$ cat config.mk
export PLATFORM = ihp-sg13g2
export DESIGN_NAME = rr_grant_encoder
export DESIGN_NICKNAME = d
export VERILOG_FILES = /design/src/rtl/rr_grant_encoder_pkg.sv /design/src/rtl/rr_grant_encoder_pick.sv /design/src/rtl/rr_grant_encoder.sv
export SDC_FILE = /design/constraint.sdc
export NUM_CORES = 1
export LEC_CHECK = 0
export BUFFER_PORTS_ARGS = -buffer_cell sg13g2_buf_2
export CAP_MARGIN = 15
export CORE_UTILIZATION = 45
export CTS_CLUSTER_SIZE = 6
export DETAILED_ROUTE_END_ITERATION = 8
export GPL_ROUTABILITY_DRIVEN = 1
export PLACE_DENSITY = 0.7
export SLEW_MARGIN = 40
export SYNTH_ARGS = -nofsm -noshare
export SYNTH_HDL_FRONTEND = slang
export SYNTH_SLANG_ARGS = --single-unit
$ cat constraint.sdc
create_clock -name clk -period 5.1 [get_ports clk]
set_clock_uncertainty 0.2 [all_clocks]
set_input_delay 0.255 -clock clk [delete_from_list [all_inputs] [get_ports clk]]
set_output_delay 0.255 -clock clk [all_outputs]
set_load 0.01 [all_outputs]
$ cat src/rtl/rr_grant_encoder_pkg.sv
// ============================================================================
// Module  : rr_grant_encoder_pkg
// Brief   : Shared constants, FSM encoding and index helper for the arbiter.
// Revision: 1.0 - initial release
// ============================================================================
`default_nettype none

package rr_grant_encoder_pkg;

  localparam int IDX_W = 3;
  localparam int N_REQ = 2 ** IDX_W;

  typedef enum logic [0:0] {
    IDLE  = 1'b0,
    GRANT = 1'b1
  } state_t;

  // N_REQ is a power of two, so the natural IDX_W-bit wrap gives the modulo.
  function automatic logic [IDX_W-1:0] next_idx(input logic [IDX_W-1:0] idx);
    return idx + 1'b1;
  endfunction

endpackage

`default_nettype wire

$ cat src/rtl/rr_grant_encoder_pick.sv
// ============================================================================
// Module  : rr_pick
// Brief   : Combinational round-robin winner search starting at i_ptr.
// Revision: 1.0 - initial release
// ============================================================================
`default_nettype none

module rr_pick
  import rr_grant_encoder_pkg::*;
(
  input  logic [N_REQ-1:0] i_req,
  input  logic [IDX_W-1:0] i_ptr,
  output logic [IDX_W-1:0] o_winner,
  output logic             o_any_req
);

  logic [2*N_REQ-1:0] w_dbl;
  logic [N_REQ-1:0]   w_rot;
  logic [IDX_W-1:0]   w_off;

  // Rotating right by the pointer puts the highest-priority requester at bit 0.
  assign w_dbl = {i_req, i_req} >> i_ptr;
  assign w_rot = w_dbl[N_REQ-1:0];

  always_comb begin
    w_off = '0;
    for (int i = N_REQ - 1; i >= 0; i--) begin
      if (w_rot[i]) begin
        w_off = IDX_W'(i);
      end
    end
  end

  assign o_winner  = i_ptr + w_off;
  assign o_any_req = |i_req;

endmodule

`default_nettype wire

$ cat src/rtl/rr_grant_encoder.sv
// ============================================================================
// Module  : rr_grant_encoder
// Brief   : 8-way round-robin arbiter with registered index/valid and hold limit.
// Revision: 1.0 - initial release
// ============================================================================
`default_nettype none

module rr_grant_encoder
  import rr_grant_encoder_pkg::*;
#(
  parameter int MAX_HOLD = 16
) (
  input  logic             clk,
  input  logic             rst_n,
  input  logic             i_en,
  input  logic [N_REQ-1:0] i_req,
  input  logic             i_release,
  output logic [IDX_W-1:0] o_gnt_idx,
  output logic             o_gnt_valid,
  output logic             o_timeout
);

  localparam int HOLD_W = $clog2(MAX_HOLD);
  localparam logic [HOLD_W-1:0] C_HOLD_LAST = HOLD_W'(MAX_HOLD - 1);

  state_t            r_state;
  logic [IDX_W-1:0]  r_ptr;
  logic [HOLD_W-1:0] r_hold_cnt;
  logic [IDX_W-1:0]  r_gnt_idx;
  logic              r_gnt_valid;
  logic              r_timeout;
  logic [IDX_W-1:0]  w_winner;
  logic              w_any_req;

  rr_pick u_pick (
    .i_req     (i_req),
    .i_ptr     (r_ptr),
    .o_winner  (w_winner),
    .o_any_req (w_any_req)
  );

  always_ff @(posedge clk) begin
    if (!rst_n) begin
      r_state     <= IDLE;
      r_ptr       <= '0;
      r_hold_cnt  <= '0;
      r_gnt_idx   <= '0;
      r_gnt_valid <= 1'b0;
      r_timeout   <= 1'b0;
    end else begin
      r_timeout <= 1'b0;
      case (r_state)
        IDLE: begin
          if (i_en && w_any_req) begin
            r_gnt_idx   <= w_winner;
            r_gnt_valid <= 1'b1;
            r_hold_cnt  <= '0;
            r_state     <= GRANT;
          end else begin
            r_gnt_valid <= 1'b0;
          end
        end
        GRANT: begin
          // Release and request drop outrank the hold limit, suppressing timeout.
          if (i_release || !i_req[r_gnt_idx]) begin
            r_gnt_valid <= 1'b0;
            r_ptr       <= next_idx(r_gnt_idx);
            r_state     <= IDLE;
          end else if (r_hold_cnt == C_HOLD_LAST) begin
            r_gnt_valid <= 1'b0;
            r_timeout   <= 1'b1;
            r_ptr       <= next_idx(r_gnt_idx);
            r_state     <= IDLE;
          end else begin
            r_hold_cnt <= r_hold_cnt + 1'b1;
          end
        end
        default: r_state <= IDLE;
      endcase
    end
  end

  assign o_gnt_idx   = r_gnt_idx;
  assign o_gnt_valid = r_gnt_valid;
  assign o_timeout   = r_timeout;

endmodule

`default_nettype wire

# Word-level counts from Yosys, hierarchy flattened
# Cells that the tools add are included.
[classes] n_addsub=3 n_lt_le_gt_ge=1 eq_ne=5 shift=1 muxes=24 bitwise=2 n_reduce_logical=9
[ops] cell="$mux 3" n=10
[ops] cell="$shr 16x3->8" n=1
[ops] cell="$mux 4" n=3
[ops] cell="$pmux 4 s2" n=1
[ops] cell="$reduce_or 8->1" n=1
[ops] cell="$mux 1" n=7
[ops] cell="$ne 2x2->1 const B" n=3
[ops] cell="$add 4x1->4 const B" n=1
[ops] cell="$eq 4x4->1 const B" n=1
[ops] cell="$lt 3x4->1 const B" n=1
[ops] cell="$pmux 1 s2" n=2
[ops] cell="$reduce_and 2->1" n=2
[ops] cell="$add 3x1->3 const B" n=1
[ops] cell="$add 3x3->3" n=1
[ops] cell="$bmux 1 s3" n=1
[ops] cell="$ne 3x1->1 const B" n=1
[ops] cell="$reduce_and 3->1" n=1
[ops] cell="$reduce_or 3->1" n=1
[ops] cell="$not 1->1" n=2
[ops] cell="$reduce_bool 2->1" n=1
[ops] cell="$logic_and 1x1->1" n=1
[ops] cell="$logic_not 1->1" n=1
[ops] cell="$logic_or 1x1->1" n=1
[word_totals] register_bits=13 inputBits=12 out_inout_bits=5 elab_cells=51

# Longest topological paths before layout
# Gate-level depths: netlist of run 1.
[logic_depth] word_depth=10 depth_mapped=10 ltp_nobuf=8

# Modules after synthesis
# From an unflattened synthesis of run 1, not the netlist that was laid out.
[unflattened] cells_unflattened=198 hier_area_um2=2792.3
[modules_own_cells] module="rr_grant_encoder" instances=1 cells_each=80 area_each_um2=1406.2 seq_area_each_um2=636.9
[modules_own_cells] module="rr_pick" instances=1 cells_each=118 area_each_um2=1386.1 seq_area_each_um2=0.0

# Worst setup path after synthesis of run 1
# OpenSTA, ideal clock, no wires.
[synth_path] kind="register -> register" from="register r_ptr[1]" to="register r_gnt_idx[2] (netlist: o_gnt_idx[2])" setup_ps=118 arrival_time_ps=1356 t_required_ps=4782 setup_slack_ps=3426 stages_incl_launch_ff=11 synth_period_minus_slack_ps=1674 cell_sequence="dfrbpq_1 > buf_16 > buf_16 > mux2_1 > mux4_1 > or4_1 > and3_1 > xnor2_1 > nand3b_1 > mux2_1 > nand2_2"
[synth_between] elab_chain_len=10
[synth_rtl] element="from (decl)" line_no="rr_grant_encoder.sv:27" source="logic [IDX_W-1:0] r_ptr;"
[synth_rtl] element="from (signal assigned)" line_no="rr_grant_encoder.sv:67" source="r_ptr <= next_idx(r_gnt_idx);"
[synth_rtl] element="from (signal assigned)" line_no="rr_grant_encoder.sv:72" source="r_ptr <= next_idx(r_gnt_idx);"
[synth_rtl] element="$shr 16x3->8" line_no="rr_grant_encoder_pick.sv:22" source="assign w_dbl = {i_req, i_req} >> i_ptr;"
[synth_rtl] element="$mux 3 (8 in series)" line_no="rr_grant_encoder_pick.sv:28" source="if (w_rot[i]) begin"
[synth_rtl] element="$add 3x3->3 *" line_no="rr_grant_encoder_pick.sv:34" source="assign o_winner = i_ptr + w_off;"
[synth_rtl] element="to (signal assigned)" line_no="rr_grant_encoder.sv:55" source="r_gnt_idx <= w_winner;"
[synth_rtl] element="to (decl)" line_no="rr_grant_encoder.sv:29" source="logic [IDX_W-1:0] r_gnt_idx;"
# Every way passes the cells marked *; elsewhere a longest branch is shown, timed or not.
# A chain may end at the register's enable or synchronous reset.

# Final worst setup path of run 1
# Same ends and word-level chain as after synthesis.

==> impl_metrics.py, run 1 <==
metrics = {
    "global_route": {
        "grt_max_degree": 9,
        "gr-total-overflow": 0,
        "grt.total_usage_pct": 4.57,
        "antenna_found_initial": 0,
        "grt_pass1_vias": 949,
        "grt_pass1_wl_um": 5690,
    },
    "detailed_routing": {
        "metal2Wirelength_um": 1940,
        "wl_metal3_um": 1560,
        "metal4_length_um": 15,
        "drt_iter0_drc": 41,
        "first_pass_iters": 5,
        "avgViaCountPerCell": 6.02,
        "ant_nets": 0,
        "routed_wl_um": 3510,
        "vias": 933,
        "drc": 0,
        "wl_per_cell_um": 22.6,
    },
    "power": {
        "p_clk_share_pct": 17.8,
        "p_sw_uw": 52.7,
        "p_comb_share_pct": 22.5,
        "p_total_uw": 247,
        "p_leak_uw": 0.159,
        "switching_share_pct": 21.3,
        "pwr-share-seq_pct": 59.7,
        "cell_internal_pwr_uw": 194,
        "powerDensity_mw_per_mm2": 105,
        "vdd_drop_max_v": 0.00250,
    },
    "yosys": {
        "synth_area_leaders": "dfrbpq_1 29%, mux4_1 17%, buf_16 6.1%",
        "syn_inst": 125,
        "ys_types": 35,
        "synthesis.area_sq_mm": 0.00222,
        "yosysSeqAreaShare_pct": 28.6,
        "synth_warnings": 1,
        "synth_area_per_cell_sq_um": 17.8,
        "ys_ff_latch": 13,
        "synth_top_area_share_pct": 28.6,
        "yosys.area.top_type": "dfrbpq_1",
    },
    "worst_setup_path": {
        "crit_arrival_ns": 2.00,
        "cp.required_ns": 4.96,
        "critPathCapture": "o_gnt_idx[2]",
        "critical_path.startpoint": "r_ptr[1]",
        "worst_setup_path_start_kind": "flop",
        "crit_type": "reg2reg",
        "rr_worst_depth": 10,
        "r2r_slack_ns": 2.96,
        "worstReg2RegStart": "r_ptr[1]",
        "path_max_fanout": 6,
        "rr_endpoint": "o_gnt_idx[2]",
        "endpoint_kind": "flop",
    },
    "final_layout": {
        "final_net_count": 168,
        "layout-drive-gt1-share_pct": 19.4,
        "final_cell_mix": "16 x buf_2, 13 x dfrbpq_1, 13 x tiehi",
        "syn2layout_area_growth_pct": 6.04,
        "layout_commonest_cell": "buf_2",
        "fillerInstances": 280,
        "antenna_cells": 0,
    },
    "timing": {
        "fanout_violations": 0,
        "setup_viol": 0,
        "rsz0062_at_grt": "no",
        "worst_slew_pin_slew_ns": 0.316,
        "finalCritPeriodShare_pct": 41.9,
        "report.final.slew_viol_count": 0,
        "hold_violations": 0,
        "fin_tns_setup_ns": 0,
        "period_needed_ns": 2.14,
        "fin_ws_ns": 2.96,
        "slew_headroom_pct": 87.4,
        "fmax_mhz": 468,
    },
    "placement": {
        "io_buffers": 16,
        "dp_hpwl_um": 2840,
        "dp_slack_ns": 3.01,
        "gp_congestion": 0.508,
    },
    "floorplanning": {
        "die_area_sq_mm": 0.0111,
        "die_y_um": 105,
        "fp.coreArea_sq_mm": 0.00474,
        "taps": 0,
        "io-pin-count": 17,
        "start_util_pct": 47.0,
        "fp-row-count": 18,
        "fp.dieW_um": 105,
    },
    "clocking": {
        "worstSkewPairLatency_ns": 0.18,
        "cts_root_buf": "buf_4",
        "postCtsSetupRepairBufs": 0,
        "ctsHoldBuffers": 0,
        "cts_buffer_depth": 2,
        "cts_tree": "built",
        "h-tree-depth": 1,
        "cts_num_sinks": 13,
        "cts_buffers": 3,
        "clk_pin_slew_ns": 0.05,
        "cts_resized": 0,
    },
    "worst_hold_path": {
        "min_path_type": "in2reg",
        "hold-path-cell-count": 2,
    },
    "status": {
        "outcome": "finished clean",
    },
    "run": {
        "cap_violations": 0,
    },
}
## layer usage
layer / share of wire [%] / track usage, % / up-vias
Metal1: - / - / 514
Metal3: 44 / 7.48 / 4
Metal5: 0 / 0 / -
Metal4: 0.43 / 0 / 0
Metal2: 55 / 11.2 / 415
## kinds of logic after synthesis
group,share of synthesized area [%]
flops,28.6
other cells,0.326
xor+xnor,5.22
mux,27.3
simple gates,21.4
compound gates,7.91
buf+inv,9.22
## registers in the layout, indices dropped and copies added, names as in the netlist
name,count
r_ptr,3
o_timeout,1
r_hold_cnt,4
o_gnt_valid,1
o_gnt_idx,3
r_state,1
## power groups by stage
stage	Clock, uW	Sequential (uW)	Combinational (uW)
after CTS	45.0	148	55.1
after floorplan	0	147	48.2
after global routing	48.5	148	60.5
final	44.0	148	55.5
after global placement	0	149	53.8
after detailed placement	0	149	54.9
## how the worst min path moves through the flow
stage                  startpoint             to  slack (ns)
finish                      rst_n  r_hold_cnt[0]        0.07
global route                rst_n        r_state        0.08
CTS                         rst_n  r_hold_cnt[0]        0.06
detailed placement  r_hold_cnt[3]  r_hold_cnt[3]        0.08
global placement    r_hold_cnt[3]  r_hold_cnt[3]        0.08
floorplan           r_hold_cnt[3]  r_hold_cnt[3]        0.06
## synth_stat cells
library cell	instances
mux4_1	10
a21oi_2	2
inv_2	1
a22oi_1	1
mux2_2	5
xnor2_1	5
or3_1	1
nor4_1	2
nor3_2	1
mux2_1	7
tiehi	1
nand2_2	1
and2_1	6
nor3_1	2
buf_2	1
nand3_1	2
nor2b_1	3
and3_1	1
nand2b_1	4
or4_1	1
xor2_1	3
buf_16	3
nor2_2	1
dfrbpq_1	13
buf_8	1
nand4_1	1
nor2_1	11
o21ai_1	8
nand3b_1	2
nand2_1	10
buf_1	1
or2_1	2
and4_1	1
inv_1	4
a21oi_1	7
## area by class of cell
class                   count  area (sq um)  share of cell area, %
multi-input cells         100          1380                   58.3
inverters                   5          29.0                   1.23
tie cells                  13          94.3                   4.00
clock inverters             1          5.44                  0.231
clock buffers               3          43.5                   1.85
flip-flops and latches     13           637                   27.0
repair buffers             20           174                   7.38
## critical path, cell delays in order, from the launching register on
cell	delay (ns)
dfrbpq_1	0.26
buf_1	0.18
buf_1	0.20
mux2_2	0.24
mux4_1	0.23
or4_1	0.22
and3_1	0.10
xnor2_1	0.12
nand3b_1	0.12
mux2_1	0.13
nand2_2	0.03
## stage by stage
stage | instances | util (%) | cell area [sq um] | hold slack, ns
floorplan | 137 | - | 2310 | 0.0649
global placement | 151 | 48.8 | 2310 | 0.0808
detailed placement | 151 | 48.8 | 2310 | 0.0793
CTS | 155 | 49.8 | 2360 | 0.0612
global route | 155 | 49.8 | 2360 | 0.0766
finish | 155 | 49.8 | 2360 | 0.0655
No activity file was read; power rests on OpenSTA's default activity.
==> run 2, diff against run 1 <==
--- a/config.mk
+++ b/config.mk
@@ -5,13 +5,14 @@
 export SDC_FILE = /design/constraint.sdc
 export NUM_CORES = 1
 export LEC_CHECK = 0
+export ABC_AREA = 1
 export BUFFER_PORTS_ARGS = -buffer_cell sg13g2_buf_2
 export CAP_MARGIN = 15
 export CORE_UTILIZATION = 45
 export CTS_CLUSTER_SIZE = 6
 export DETAILED_ROUTE_END_ITERATION = 8
 export GPL_ROUTABILITY_DRIVEN = 1
-export PLACE_DENSITY = 0.7
+export PLACE_DENSITY = 0.73
 export SLEW_MARGIN = 40
 export SYNTH_ARGS = -nofsm -noshare
 export SYNTH_HDL_FRONTEND = slang
==> constraint.sdc (replaced) <==
create_clock -name clk -period 1.8 [get_ports clk]
set_clock_uncertainty 0.2 [all_clocks]
set_input_delay 0.09 -clock clk [delete_from_list [all_inputs] [get_ports clk]]
set_output_delay 0.09 -clock clk [all_outputs]
set_load 0.01 [all_outputs]
==> run 2 against run 1 <==
Combinational power grew to 4.4 times the previous value; global-route usage is 0.71 points higher; critical endpoint unchanged; largest power group unchanged; core utilization is 5.9 points higher; synthesized cell count is 46% higher.
==> impl_metrics.py, run 2 <==
metrics = {
    "final_layout": {
        "syn2layout_area_growth_pct": 15.4,
        "layout-drive-gt1-share_pct": 16.0,
        "largest_reg_flops": 4,
        "final_net_count": 238,
        "final_cell_mix": "53 x nand2_1, 31 x nand3_1, 21 x buf_2",
        "antenna_cells": 0,
        "layout_commonest_cell": "nand2_1",
        "regMostFlops": "r_hold_cnt",
        "layout.cells.non_filler": 225,
        "fin_util_pct": 55.7,
    },
    "clocking": {
        "cts_root_buf": "buf_2",
        "cts_tree": "built",
        "h-tree-depth": 1,
        "cts_buffer_depth": 2,
        "clk_pin_slew_ns": 0.08,
        "cts_buffers": 3,
        "worstSkewPairLatency_ns": 0.17,
        "cts_num_sinks": 13,
    },
    "detailed_routing": {
        "avgViaCountPerCell": 5.69,
        "drt_iter0_drc": 67,
        "vias": 1281,
        "wl_per_cell_um": 17.6,
        "routed_wl_um": 3970,
        "first_pass_iters": 4,
        "drc": 0,
        "ant_nets": 0,
    },
    "worst_hold_path": {
        "min_path_type": "in2reg",
    },
    "timing": {
        "setup_viol": 0,
        "period_needed_ns": 1.65,
        "hold_ws_ns": 0.0663,
        "finalCritPeriodShare_pct": 91.7,
        "slew_headroom_pct": 93.6,
        "fanout_violations": 0,
        "worst_slew_pin_slew_ns": 0.161,
        "fmax_mhz": 606,
        "report.final.slew_viol_count": 0,
        "hold_violations": 0,
    },
    "global_route": {
        "grt.total_usage_pct": 5.28,
        "grt_pass1_vias": 1197,
        "grt_pass1_wl_um": 6540,
        "antenna_found_initial": 0,
        "grt_max_degree": 9,
        "gr-total-overflow": 0,
    },
    "worst_setup_path": {
        "critPathMaxStageDelay_ns": 0.24,
        "crit_arrival_ns": 1.52,
        "cp.buffers_inverters": 1,
        "critical_path.top_delay_family": "simple AND/OR/NAND/NOR gates",
        "cp_slowest_cell": "dfrbpq_2",
        "crit_chain": "buf_2 > nand2_1 > nand3_1 > nand3_1 > nand2_1 > nor2_2 > nand2_1 > nand2_2 > nand2b_2 > xnor2_1 > nand3_1 > nand2_1 > nand2_1 > nand3_1 > nand2_1",
        "crit_type": "reg2reg",
        "worst_setup_path_start_kind": "flop",
        "cp.required_ns": 1.67,
        "path_max_fanout": 6,
        "cp_common_cell": "nand2_1",
        "endpoint_kind": "flop",
    },
    "floorplanning": {
        "io-pin-count": 17,
        "start_util_pct": 48.3,
        "die_area_sq_mm": 0.0107,
        "fp.dieW_um": 104,
        "fp-row-count": 17,
        "taps": 0,
        "fp.coreArea_sq_mm": 0.00438,
        "die_y_um": 104,
    },
    "power": {
        "p_leak_uw": 0.129,
        "vdd_drop_max_v": 0.00557,
        "powerDensity_mw_per_mm2": 313,
        "p_total_uw": 764,
    },
    "yosys": {
        "yosys-top-cells-count": "53 x nand2_1, 31 x nand3_1, 18 x inv_1",
        "synth.most_common_cell": "nand2_1",
        "synth_warnings": 1,
        "synth_area_leaders": "dfrbpq_1 30%, nand2_1 18%, nand3_1 13%",
        "yosys.area.top_type": "dfrbpq_1",
        "synth_area_per_cell_sq_um": 11.6,
        "synth_top_area_share_pct": 30.1,
        "synth_ff_type": "dfrbpq_1",
        "yosysSeqAreaShare_pct": 30.1,
        "synthesis.area_sq_mm": 0.00212,
        "syn_inst": 182,
        "ys_types": 29,
        "ys_ff_latch": 13,
    },
    "placement": {
        "dp_hpwl_um": 3250,
        "gp_congestion": 0.474,
        "dp.cells": 212,
        "io_buffers": 16,
    },
    "run": {
        "cap_violations": 0,
    },
    "status": {
        "outcome": "finished clean",
    },
}
## run 2: final timing paths
kind                 startpoint            end  slack (ns)  cells past startpoint
setup / recovery       r_ptr[0]   o_gnt_idx[2]        0.15                     15
hold / removal         i_req[6]      o_timeout        0.07                      5
setup reg to reg       r_ptr[0]   o_gnt_idx[2]        0.15                     15
hold reg to reg   r_hold_cnt[3]  r_hold_cnt[3]        0.11                      2
## run 2: per-stage QoR
| step | setup TNS, ns | instance area, sq um | worst slack (ns) |
|---|---|---|---|
| finish | 0 | 2440 | 0.149 |
| CTS | 0 | 2370 | 0.0920 |
| global route | -0.0246 | 2440 | -0.0211 |
| floorplan | 0 | 2200 | 0.300 |
| detailed placement | 0 | 2290 | 0.107 |
| global placement | 0 | 2290 | 0.159 |
## run 2: timing repair
action | CTS | global route
gates resized for setup | 0 | 8
hold buffers | 3 | 0
endpoints found under the hold margin | 6 | 0
setup buffers | 0 | 6
endpoints found under the setup margin | 0 | 2
## run 2: metal layers
metal | share of wire [%] | wire (um) | GRT usage [%]
Metal2 | 52 | 2070 | 13.8
Metal4 | 4.3 | 169 | 0
Metal5 | 0 | 0 | 0
Metal3 | 44 | 1730 | 8.08
## run 2: area by class of cell
cell class	count	area [sq um]
Clock buffer	3	27.2
Multi-Input combinational cell	143	1260
Timing Repair Buffer	32	299
Tie cell	13	94.3
Sequential cell	13	640
Fill cell	273	1940
Clock inverter	1	5.44
Inverter	20	116
## run 2: logic make-up (layout without fill, tap and decap cells)
group,Yosys count,count (layout),share of synthesized area (%)
DFF,13,13,30.1
and+or+nand+nor,114,114,44.5
xor gates and xnor gates,4,4,2.74
buffers and inverters,25,56,10.5
AOI/OAI and AO/OA,25,25,11.7
other,1,13,0.343
## run 2: report_power, final
group	internal [uW]	switching, uW
registers	411	15.5
logic	101	141
clock network	35.3	60.3
total	547	217
## run 2: worst min-delay path, cell delays in order
cell and delay, ns:
buf_2 0.07, a221oi_1 0.12, nor2_1 0.06, nand2_1 0.04, nor4_1 0.03
==> run 3, diff against run 2 <==
--- a/config.mk
+++ b/config.mk
@@ -12,6 +12,7 @@
 export CTS_CLUSTER_SIZE = 6
 export DETAILED_ROUTE_END_ITERATION = 8
 export GPL_ROUTABILITY_DRIVEN = 1
+export GPL_TIMING_DRIVEN = 0
 export PLACE_DENSITY = 0.73
 export SLEW_MARGIN = 40
 export SYNTH_ARGS = -nofsm -noshare
==> run 3 against run 2 <==
Sequential power down 0.9%; final area up 6.0%; count of clock-buffer cells in the layout unchanged; sequential cell count unchanged; first-iteration DRC count up 34%; critical path type unchanged; largest cell class unchanged.
==> impl_metrics.py, run 3 (same netlist as run 2, synthesis figures left out) <==
metrics = {
    "timing": {
        "report.final.slew_viol_count": 0,
        "fin_ws_ns": 0.0796,
        "rsz0062_at_grt": "yes",
        "hold_ws_ns": 0.0683,
        "fin_tns_setup_ns": 0,
        "finalCritPeriodShare_pct": 95.6,
        "period_needed_ns": 1.72,
        "slew_headroom_pct": 93.6,
        "hold_violations": 0,
        "fmax_mhz": 581,
        "worst_slew_pin_slew_ns": 0.161,
        "setup_viol": 0,
        "fanout_violations": 0,
    },
    "placement": {
        "dp_hpwl_um": 3560,
        "io_buffers": 16,
        "gp_congestion": 0.471,
        "dp.cells": 216,
        "dp_slack_ns": -0.122,
    },
    "clocking": {
        "h-tree-depth": 1,
        "cts_buffer_depth": 2,
        "cts_buffers": 3,
        "cts_root_buf": "buf_2",
        "worstSkewPairLatency_ns": 0.18,
        "cts_num_sinks": 13,
        "clk_pin_slew_ns": 0.08,
        "cts_tree": "built",
    },
    "power": {
        "vdd_drop_max_v": 0.00278,
        "powerDensity_mw_per_mm2": 310,
        "p_leak_uw": 0.123,
    },
    "floorplanning": {
        "fp.coreArea_sq_mm": 0.00438,
        "start_util_pct": 48.3,
        "die_area_sq_mm": 0.0107,
        "die_y_um": 104,
        "fp.dieW_um": 104,
        "io-pin-count": 17,
        "taps": 0,
        "fp-row-count": 17,
    },
    "detailed_routing": {
        "avgViaCountPerCell": 5.60,
        "drc": 0,
        "ant_nets": 0,
        "wl_per_cell_um": 19.3,
        "wl_metal3_um": 1800,
        "metal4_length_um": 233,
        "vias": 1276,
        "metal2Wirelength_um": 2360,
        "first_pass_iters": 4,
        "routed_wl_um": 4390,
        "drt_iter0_drc": 90,
    },
    "global_route": {
        "grt_pass1_wl_um": 7380,
        "antenna_found_initial": 0,
        "gr-total-overflow": 0,
        "grt_max_degree": 9,
        "grt_pass1_vias": 1253,
        "grt.total_usage_pct": 6.13,
    },
    "final_layout": {
        "final_net_count": 241,
        "fillerInstances": 262,
        "largest_reg_flops": 4,
        "layout-drive-gt1-share_pct": 21.5,
        "syn2layout_area_growth_pct": 22.3,
        "fin_util_pct": 59.1,
        "final_cell_mix": "49 x nand2_1, 31 x nand3_1, 23 x buf_2",
        "layout_commonest_cell": "nand2_1",
        "regMostFlops": "r_hold_cnt",
        "layout.cells.non_filler": 228,
        "antenna_cells": 0,
    },
    "worst_setup_path": {
        "crit_arrival_ns": 1.59,
        "path_max_fanout": 8,
        "cp.required_ns": 1.67,
        "worst_setup_path_start_kind": "flop",
        "crit_type": "reg2reg",
        "endpoint_kind": "flop",
    },
    "run": {
        "cap_violations": 0,
    },
    "worst_hold_path": {
        "min_path_type": "in2reg",
    },
    "status": {
        "outcome": "finished clean",
    },
}
[run 3: changes by cell type in the layout (fill, tap and decap cells not counted), moves of 2 or more]
cell | before | now
nand2_2 | 5 | 9
buf_2 | 21 | 23
buf_4 | 1 | 4
nand2_1 | 53 | 49
buf_8 | 0 | 3
buf_1 | 10 | 4
[run 3: through the flow]
stage               area [sq um]  power, uW
finish                      2590        802
global route                2590        850
CTS                         2490        778
detailed placement          2390        680
global placement            2350        662
floorplan                   2200        614
[run 3: path summary, 6_finish.rpt]
path                            slack (ns)       endpoint  cells after the start          start
worst max-delay path                  0.08   o_gnt_idx[2]                     18       r_ptr[0]
worst max register to register        0.08   o_gnt_idx[2]                     18       r_ptr[0]
worst min-delay path                  0.07      o_timeout                      5       i_req[3]
worst min register to register        0.10  r_hold_cnt[1]                      2  r_hold_cnt[1]
[run 3: what timing repair did]
item / in CTS / in global routing
setup endpoints to repair: 2 / 6
setup buffers: 1 / 4
pin swaps: 1 / 5
hold endpoints to repair: 6 / 0
gates resized for setup: 5 / 14
hold buffers: 3 / 0
[run 3: critical path: stages, from the launching register on]
cell,delay (ns)
dfrbpq_2,0.24
buf_16,0.08
buf_4,0.11
nand2_2,0.05
nand3_1,0.07
buf_1,0.08
nand3_1,0.06
nand2_1,0.05
nand2_1,0.05
nand2_1,0.04
nand2_1,0.04
nand2_1,0.03
nand2_1,0.06
a21oi_2,0.09
nand3_1,0.14
nand2_1,0.06
nand2_1,0.05
nand3_1,0.05
nand2_1,0.05
[run 3: layout make-up]
cell class | instances | area, sq um | share of cell area (%)
sequential | 13 | 640 | 24.8
multi-input combinational | 143 | 1270 | 49.1
clock buffer | 3 | 27.2 | 1.05
buffer | 5 | 107 | 4.14
timing repair buffer | 30 | 327 | 12.6
clock inverter | 1 | 5.44 | 0.210
inverter | 20 | 116 | 4.49
tie | 13 | 94.3 | 3.65
[run 3: metal layers]
layer   share of wire [%]  track usage, %
Metal2                 54            16.8
Metal3                 41            8.69
Metal4                5.3           0.137
Metal5                  0               0
[run 3: where the power goes]
| part | switching [uW] | total (uW) | internal (uW) |
|---|---|---|---|
| Sequential | 10.8 | 422 | 411 |
| Clock | 62.7 | 98.1 | 35.3 |
| Combinational | 157 | 283 | 125 |
| Total | 231 | 802 | 572 |
